`src/rtl/fir_regbank_pkg.sv`:
```
// Shared constants, state encoding and byte-merge helper for the FIR coefficient register bank.
package fir_regbank_pkg;

  localparam logic [7:0] SHADOW_BASE = 8'h00;
  localparam logic [7:0] ACTIVE_BASE = 8'h40;
  localparam logic [7:0] CTRL_ADR    = 8'h80;
  localparam logic [7:0] STATUS_ADR  = 8'h81;
  localparam logic [7:0] TESTVEC_ADR = 8'h82;
  localparam logic [7:0] ID_ADR      = 8'h83;

  localparam int unsigned CTRL_COMMIT_BIT    = 0;
  localparam int unsigned CTRL_ABORT_BIT     = 1;
  localparam int unsigned STATUS_PENDING_BIT = 0;
  localparam int unsigned STATUS_DIRTY_BIT   = 1;
  localparam int unsigned STATUS_CNT_LSB     = 8;

  localparam logic [7:0] ID_VERSION = 8'h01;

  typedef enum logic {
    ST_IDLE,
    ST_PENDING
  } commit_state_e;

  function automatic logic [15:0] merge_bytes(input logic [15:0] old_w,
                                              input logic [15:0] new_w,
                                              input logic [1:0]  sel);
    logic [15:0] res;
    res = old_w;
    if (sel[0]) res[7:0]  = new_w[7:0];
    if (sel[1]) res[15:8] = new_w[15:8];
    return res;
  endfunction

endpackage

```
`src/rtl/fir_coeff_commit_fsm.sv`:
```
// Commit sequencer: arms on a CTRL commit, fires the shadow->active swap on the next sample tick.
module fir_coeff_commit_fsm
  import fir_regbank_pkg::*;
(
  input  logic       clk,
  input  logic       rst,
  input  logic       commit_i,
  input  logic       abort_i,
  input  logic       sample_tick_i,
  output logic       swap_o,
  output logic       pending_o,
  output logic       coeff_update_o,
  output logic [7:0] commit_cnt_o
);

  commit_state_e state_q;
  logic          coeff_update_q;
  logic [7:0]    commit_cnt_q;

  // A control write in the same cycle masks the tick, so a fresh commit waits for the next one.
  assign swap_o = (state_q == ST_PENDING) && sample_tick_i && !commit_i && !abort_i;

  always_ff @(posedge clk) begin
    if (rst) begin
      state_q        <= ST_IDLE;
      coeff_update_q <= 1'b0;
      commit_cnt_q   <= '0;
    end else begin
      coeff_update_q <= 1'b0;
      if (abort_i) begin
        state_q <= ST_IDLE;
      end else if (commit_i) begin
        state_q <= ST_PENDING;
      end else if (swap_o) begin
        state_q        <= ST_IDLE;
        commit_cnt_q   <= commit_cnt_q + 8'd1;
        coeff_update_q <= 1'b1;
      end
    end
  end

  assign pending_o      = (state_q == ST_PENDING);
  assign coeff_update_o = coeff_update_q;
  assign commit_cnt_o   = commit_cnt_q;

endmodule

```
`src/rtl/fir_coeff_regbank.sv`:
```
// Wishbone coefficient register bank with atomic shadow->active commit.
// Define FIR_REGBANK_ERR_EN to answer unmapped / read-only writes with wb_err instead of wb_ack.
module fir_coeff_regbank
  import fir_regbank_pkg::*;
#(
  parameter int unsigned NUM_TAPS   = 33,
  parameter int unsigned COEFF_W    = 16,
  parameter logic [15:0] CENTER_RST = 16'hFFFF
) (
  input  logic                          clk,
  input  logic                          rst,
  input  logic [7:0]                    wb_adr,
  input  logic [15:0]                   wb_wr_dat,
  output logic [15:0]                   wb_rd_dat,
  input  logic                          wb_we,
  input  logic [1:0]                    wb_sel,
  input  logic                          wb_stb,
  input  logic                          wb_cyc,
  output logic                          wb_ack,
  output logic                          wb_err,
  input  logic                          sample_tick,
  output logic [NUM_TAPS*COEFF_W-1:0]   coeff,
  output logic                          coeff_update,
  output logic [15:0]                   testvec_sel
);

  localparam int unsigned  CENTER = NUM_TAPS / 2;
  localparam logic [7:0]   TAPS8  = 8'(NUM_TAPS);

  logic [COEFF_W-1:0] shadow_q [NUM_TAPS];
  logic [COEFF_W-1:0] shadow_d [NUM_TAPS];
  logic [COEFF_W-1:0] active_q [NUM_TAPS];
  logic [15:0]        testvec_q;
  logic               dirty_q;
  logic               dirty_set;
  logic               ack_q;
  logic               err_q;
  logic [15:0]        rd_dat_q;
  logic [15:0]        rd_word;
  logic [15:0]        old16;
  logic [15:0]        new16;

  logic               accept;
  logic [5:0]         tap_idx;
  logic               tap_ok;
  logic               in_shadow;
  logic               in_active;
  logic               shadow_wr;
  logic               ctrl_wr;
  logic               commit;
  logic               abort;
  logic               tv_wr;
  logic               swap;
  logic               pending;
  logic [7:0]         commit_cnt;

  assign accept    = wb_stb && wb_cyc && !ack_q && !err_q;
  assign tap_idx   = wb_adr[5:0];
  assign tap_ok    = ({26'd0, tap_idx} < NUM_TAPS);
  assign in_shadow = (wb_adr[7:6] == SHADOW_BASE[7:6]);
  assign in_active = (wb_adr[7:6] == ACTIVE_BASE[7:6]);
  assign shadow_wr = accept && wb_we && in_shadow && tap_ok;
  assign ctrl_wr   = accept && wb_we && (wb_adr == CTRL_ADR) && wb_sel[0];
  assign commit    = ctrl_wr && wb_wr_dat[CTRL_COMMIT_BIT];
  assign abort     = ctrl_wr && wb_wr_dat[CTRL_ABORT_BIT];
  assign tv_wr     = accept && wb_we && (wb_adr == TESTVEC_ADR);

  fir_coeff_commit_fsm u_fsm (
    .clk            (clk),
    .rst            (rst),
    .commit_i       (commit),
    .abort_i        (abort),
    .sample_tick_i  (sample_tick),
    .swap_o         (swap),
    .pending_o      (pending),
    .coeff_update_o (coeff_update),
    .commit_cnt_o   (commit_cnt)
  );

  // Byte-merge against the zero-extended stored value, then drop bits above COEFF_W.
  always_comb begin
    dirty_set = 1'b0;
    old16     = '0;
    new16     = '0;
    for (int unsigned k = 0; k < NUM_TAPS; k++) begin
      shadow_d[k] = shadow_q[k];
      if (shadow_wr && ({26'd0, tap_idx} == k)) begin
        old16                = '0;
        old16[COEFF_W-1:0]   = shadow_q[k];
        new16                = merge_bytes(old16, wb_wr_dat, wb_sel);
        shadow_d[k]          = new16[COEFF_W-1:0];
        if (shadow_d[k] != shadow_q[k]) dirty_set = 1'b1;
      end
    end
  end

  always_comb begin
    rd_word = '0;
    if (in_shadow && tap_ok) begin
      for (int unsigned k = 0; k < NUM_TAPS; k++)
        if ({26'd0, tap_idx} == k) rd_word[COEFF_W-1:0] = shadow_q[k];
    end else if (in_active && tap_ok) begin
      for (int unsigned k = 0; k < NUM_TAPS; k++)
        if ({26'd0, tap_idx} == k) rd_word[COEFF_W-1:0] = active_q[k];
    end else begin
      case (wb_adr)
        STATUS_ADR: begin
          rd_word[STATUS_PENDING_BIT]             = pending;
          rd_word[STATUS_DIRTY_BIT]               = dirty_q;
          rd_word[STATUS_CNT_LSB +: 8]            = commit_cnt;
        end
        TESTVEC_ADR: rd_word = testvec_q;
        ID_ADR:      rd_word = {ID_VERSION, TAPS8};
        default:     rd_word = '0;
      endcase
    end
  end

  always_ff @(posedge clk) begin
    if (rst) begin
      for (int unsigned k = 0; k < NUM_TAPS; k++) begin
        shadow_q[k] <= (k == CENTER) ? CENTER_RST[COEFF_W-1:0] : '0;
        active_q[k] <= (k == CENTER) ? CENTER_RST[COEFF_W-1:0] : '0;
      end
      testvec_q <= '0;
      dirty_q   <= 1'b0;
    end else begin
      // Non-blocking copy takes the pre-write shadow when a write and swap coincide.
      for (int unsigned k = 0; k < NUM_TAPS; k++) begin
        shadow_q[k] <= shadow_d[k];
        if (swap) active_q[k] <= shadow_q[k];
      end
      if (tv_wr) testvec_q <= merge_bytes(testvec_q, wb_wr_dat, wb_sel);
      if (dirty_set)  dirty_q <= 1'b1;
      else if (swap)  dirty_q <= 1'b0;
    end
  end

`ifdef FIR_REGBANK_ERR_EN
  logic bad;
  assign bad = !(((in_shadow || in_active) && tap_ok) ||
                 (wb_adr == CTRL_ADR) || (wb_adr == STATUS_ADR) ||
                 (wb_adr == TESTVEC_ADR) || (wb_adr == ID_ADR)) ||
               (wb_we && (in_active || (wb_adr == STATUS_ADR) || (wb_adr == ID_ADR)));

  always_ff @(posedge clk) begin
    if (rst) begin
      ack_q    <= 1'b0;
      err_q    <= 1'b0;
      rd_dat_q <= '0;
    end else begin
      ack_q    <= accept && !bad;
      err_q    <= accept && bad;
      rd_dat_q <= (accept && !bad && !wb_we) ? rd_word : '0;
    end
  end
`else
  assign err_q = 1'b0;

  always_ff @(posedge clk) begin
    if (rst) begin
      ack_q    <= 1'b0;
      rd_dat_q <= '0;
    end else begin
      ack_q    <= accept;
      rd_dat_q <= (accept && !wb_we) ? rd_word : '0;
    end
  end
`endif

  for (genvar k = 0; k < NUM_TAPS; k++) begin : g_coeff
    assign coeff[k*COEFF_W +: COEFF_W] = active_q[k];
  end

  assign wb_ack      = ack_q;
  assign wb_err      = err_q;
  assign wb_rd_dat   = rd_dat_q;
  assign testvec_sel = testvec_q;

endmodule

```
`config.mk`:
```
export PLATFORM = ihp-sg13g2
export DESIGN_NAME = fir_coeff_regbank
export DESIGN_NICKNAME = d
export VERILOG_FILES = /design/src/rtl/fir_regbank_pkg.sv /design/src/rtl/fir_coeff_commit_fsm.sv /design/src/rtl/fir_coeff_regbank.sv
export SDC_FILE = /design/constraint.sdc
export NUM_CORES = 2
export LEC_CHECK = 0
export ABC_AREA = 1
export BUFFER_PORTS_ARGS = -buffer_cell sg13g2_buf_4
export CELL_PAD_IN_SITES_DETAIL_PLACEMENT = 1
export CELL_PAD_IN_SITES_GLOBAL_PLACEMENT = 1
export CORE_MARGIN = 25
export CORE_UTILIZATION = 35
export DETAILED_ROUTE_END_ITERATION = 6
export GPL_ROUTABILITY_DRIVEN = 0
export PLACE_DENSITY = 0.61
export REMOVE_ABC_BUFFERS = 1
export SYNTH_ARGS = -nofsm -noshare
export SYNTH_HDL_FRONTEND = slang
export SYNTH_SLANG_ARGS = --single-unit
```
`constraint.sdc`:
```
create_clock -name clk -period 3.9 [get_ports clk]
set_input_delay 0.78 -clock clk [delete_from_list [all_inputs] [get_ports clk]]
set_output_delay 0.78 -clock clk [all_outputs]
set_load 0.03 [all_outputs]
```
==> flow_summary.yaml <==
setup_path:
  reg2regPathDepth: 14
  worstReg2RegEnd: "active_q[0][414]$_SDFFCE_PN0P_"
  critical_path_required_ps: 4200
  timing.critical_path.from_type: "input pin"
  path_max_fanout: 8
  rr_startpoint: "wb_ack$_SDFF_PP0_"
  crit_path_end_kind: "flop"
  rrSetupSlack_ps: 1280
  cp_class: "in2reg"
  worstPathArrival_ps: 3530
min_path:
  timing.hold.worst.class: "reg2reg"
  holdPathStages: 1
  worst_hold_startpoint: "wb_ack$_SDFF_PP0_"
  hold_end: "wb_ack$_SDFF_PP0_"
final_layout:
  core_occupancy_in_the_finished_layout_pct: 41.8
  fin_nets: 10189
  layout-drive-gt1-share_pct: 10.2
  synthToLayoutAreaGrowth_pct: 18.7
route:
  vias_post_dr: 68703
  routed_via_density: 6.75
  routedWlPerCell_microns: 56.4
  postRouteAntennaNets: 0
  wl_microns: 574000
  metal3RoutedLength_microns: 269000
  routedLengthmetal2_microns: 244000
  drc: 0
  dr_wl_metal4_microns: 55500
  drt_iter0_drc: 7419
  detailedRoute.firstPassIterationCount: 5
placed_design:
  preCtsSetupSlack_ps: 291
  place.detailed.hpwl_microns: 485000
  place.port_buffers: 593
synthesis:
  synth.distinct_cells: 32
  syn_area_per_cell_sq_um: 14.3
  seq_area_frac_synth_pct: 46.7
  post_synthesis_instance_area_sq_um: 115000
  synth-warning-count: 2
  ys_seq_elements: 1100
  netlist_instances: 8086
sta:
  timing_hold_violations_final: 0
  unrepaired_setup_endpoints_after_global_routing: "no"
  worst_slack_ps: 674
  clock.fmax_mhz: 310
  timing.final.setup_violations: 0
  fanout_violations: 2
  timing.final.max_slew_violations: 0
  timing.max_slew.rel_slack_pct: 67.0
  finalClockSkew_ps: 20.3
  period_minus_slack_ps: 3230
  final.period_utilization_pct: 82.7
  worstMarginPinSlew_ps: 828
global_route:
  grt.overflow.total: 0
  track_usage_pct: 18.4
  first_global_vias: 64696
  antenna_found_initial: 9
  grt_first_pass_wirelength_microns: 733000
  grt_start_max_net_pins: 17
cts:
  clock_latency_ps: 460
  tritoncts.num_buffers: 187
  cts-hold-fix-buffers: 0
  clock_path_buffers: 4
  cts-resized-gates: 0
  post_cts_setup_bufs: 0
  clock_root_buffer_master: "buf_16"
  clock_sinks: 1100
  cts-htree-levels: 5
  worst_setup_hold_path_clk_slew_ps: 30
  clock_tree_from_tritoncts: "done"
floorplan:
  floorplan.io_pins: 595
  num_tap_cells: 0
  die_height_microns: 624
  design.die.area_sq_um: 389000
  floorplan.rows: 151
  placeableCoreArea_sq_um: 327000
  initial_core_util_pct: 35.2
  chipWidth_microns: 624
status:
  status: "finished, violations left"
  violations: "fanout limit"
pwr:
  powerDensity_nw_per_um2: 204
  cellLeakagePower_nw: 11700
  vdd_drop_max_mv: 18.0
flow_run:
  timing.max_cap.violations: 0
==> area by class of cell <==
type                            instances  area [sq um]
Inverter                              661          3690
Antenna cell                            5          27.2
Sequential cell                      1100         53900
Multi-Input combinational cell       5621         46700
Tie cell                             1101          7990
Clock inverter                          1          10.9
Clock buffer                          197          8940
Fill cell                           23684        190000
Timing Repair Buffer                 1485         15600
==> sequential cells by signal, summed over array words and instances, names as in the netlist <==
| register | cells |
|---|---|
| active_q | 528 |
| dirty_q | 1 |
| shadow_q | 528 |
| testvec_sel | 16 |
| u_fsm.coeff_update_o | 1 |
| u_fsm.commit_cnt_o | 8 |
| u_fsm.pending_o | 1 |
| wb_ack | 1 |
| wb_rd_dat | 16 |
==> worst max-delay path by stage <==
stage / start / to / slack [ps] / depth (start not counted)
after floorplan: wb_adr[4] / active_q[0][0]$_SDFFCE_PN0P_ / -2730 / 11
after global placement: wb_adr[1] / wb_rd_dat[3]$_SDFF_PP0_ / 370 / 14
after detailed placement: wb_adr[1] / wb_rd_dat[3]$_SDFF_PP0_ / 290 / 14
after CTS: wb_adr[1] / wb_rd_dat[3]$_SDFF_PP0_ / 880 / 14
after global routing: wb_adr[1] / wb_rd_dat[3]$_SDFF_PP0_ / 700 / 14
final: wb_adr[5] / wb_rd_dat[9]$_SDFF_PP0_ / 670 / 16
==> per-stage QoR <==
| stage | TNS [ps] | area (sq um) | hold slack [ps] | total power, W | cells |
|---|---|---|---|---|---|
| 2_1_floorplan | -2666030 | 112000 | 272 | 0.0162 | 8483 |
| 3_3_place_gp | 0 | 128000 | 280 | 0.0166 | 9968 |
| 3_5_place_dp | 0 | 128000 | 295 | 0.0166 | 9968 |
| 4_1_cts | 0 | 137000 | 303 | 0.0277 | 10166 |
| 5_1_grt | 0 | 137000 | 321 | 0.0283 | 10171 |
| 6_report | 0 | 137000 | 293 | 0.0280 | 10171 |
==> report_power, final <==
part | total, W | internal, W | switching (W)
registers | 0.0152 | 0.0152 | 0.00000118
logic | 0.00132 | 0.000254 | 0.00107
clock network | 0.0114 | 0.00736 | 0.00404
total | 0.0280 | 0.0228 | 0.00511
==> cells in the final DEF (no fill, tap or decap), drive strengths merged, types with 45 or more instances in the layout <==
cell       n
nor2b    225
o21ai   1305
a22oi    261
nand3    123
nand2   2005
tiehi   1100
inv      662
buf     1682
dfrbpq  1100
a21oi    642
nor2     887
nand4     45
nor4      54
==> layer usage <==
layer	up-vias	share of wire (%)	GRT usage (%)
Metal2	34004	43	40.0
Metal5	-	0.85	0.305
Metal3	4188	47	31.3
Metal4	267	9.7	2.76
Metal1	30244	-	-
==> worst max-delay path, cell delays in order <==
cell and delay, ps:
buf_4 100, inv_1 60, nand2_2 80, buf_1 190
inv_2 100, buf_1 170, nand2_1 370, buf_1 450
nor2_1 100, nor4_1 160, nand2_1 200, nor2_1 220
nand3_1 230, nand2_1 80, nor2b_1 150, nor2_1 60
==> synth_stat cells <==
library cell	count	area, sq um
inv_2	26	189
buf_2	93	844
nand3_1	123	1120
a21oi_1	642	5820
buf_1	182	1320
nor3_1	37	336
nand2b_1	6	54.4
buf_16	24	1090
nand3b_1	6	76.2
nor4_1	54	588
tielo	1	7.26
nor2_2	46	501
nand2_1	1991	14400
or2_1	1	9.07
nor3_2	3	49.0
inv_4	9	98.0
nor2b_2	1	12.7
dfrbpq_1	1100	53900
nor2b_1	224	2030
o21ai_1	1305	11800
and4_1	4	58.1
inv_1	626	3410
tiehi	1	7.26
a221oi_1	2	29.0
a22oi_1	261	2830
nor2_1	841	6100
and3_1	4	50.8
nand4_1	45	490
nand2_2	14	152
buf_4	196	2840
buf_8	207	4880
and2_1	11	99.8
==> logic make-up after synthesis <==
kind of cell           Yosys count  synth area share [%]
AO/OA/AOI/OAI                 2210                  17.8
AND/OR/NAND/NOR               3411                  22.7
other                            2                0.0126
buffers and inverters         1363                  12.7
flip-flops                    1100                  46.7
No activity file was read; power rests on OpenSTA's default activity.
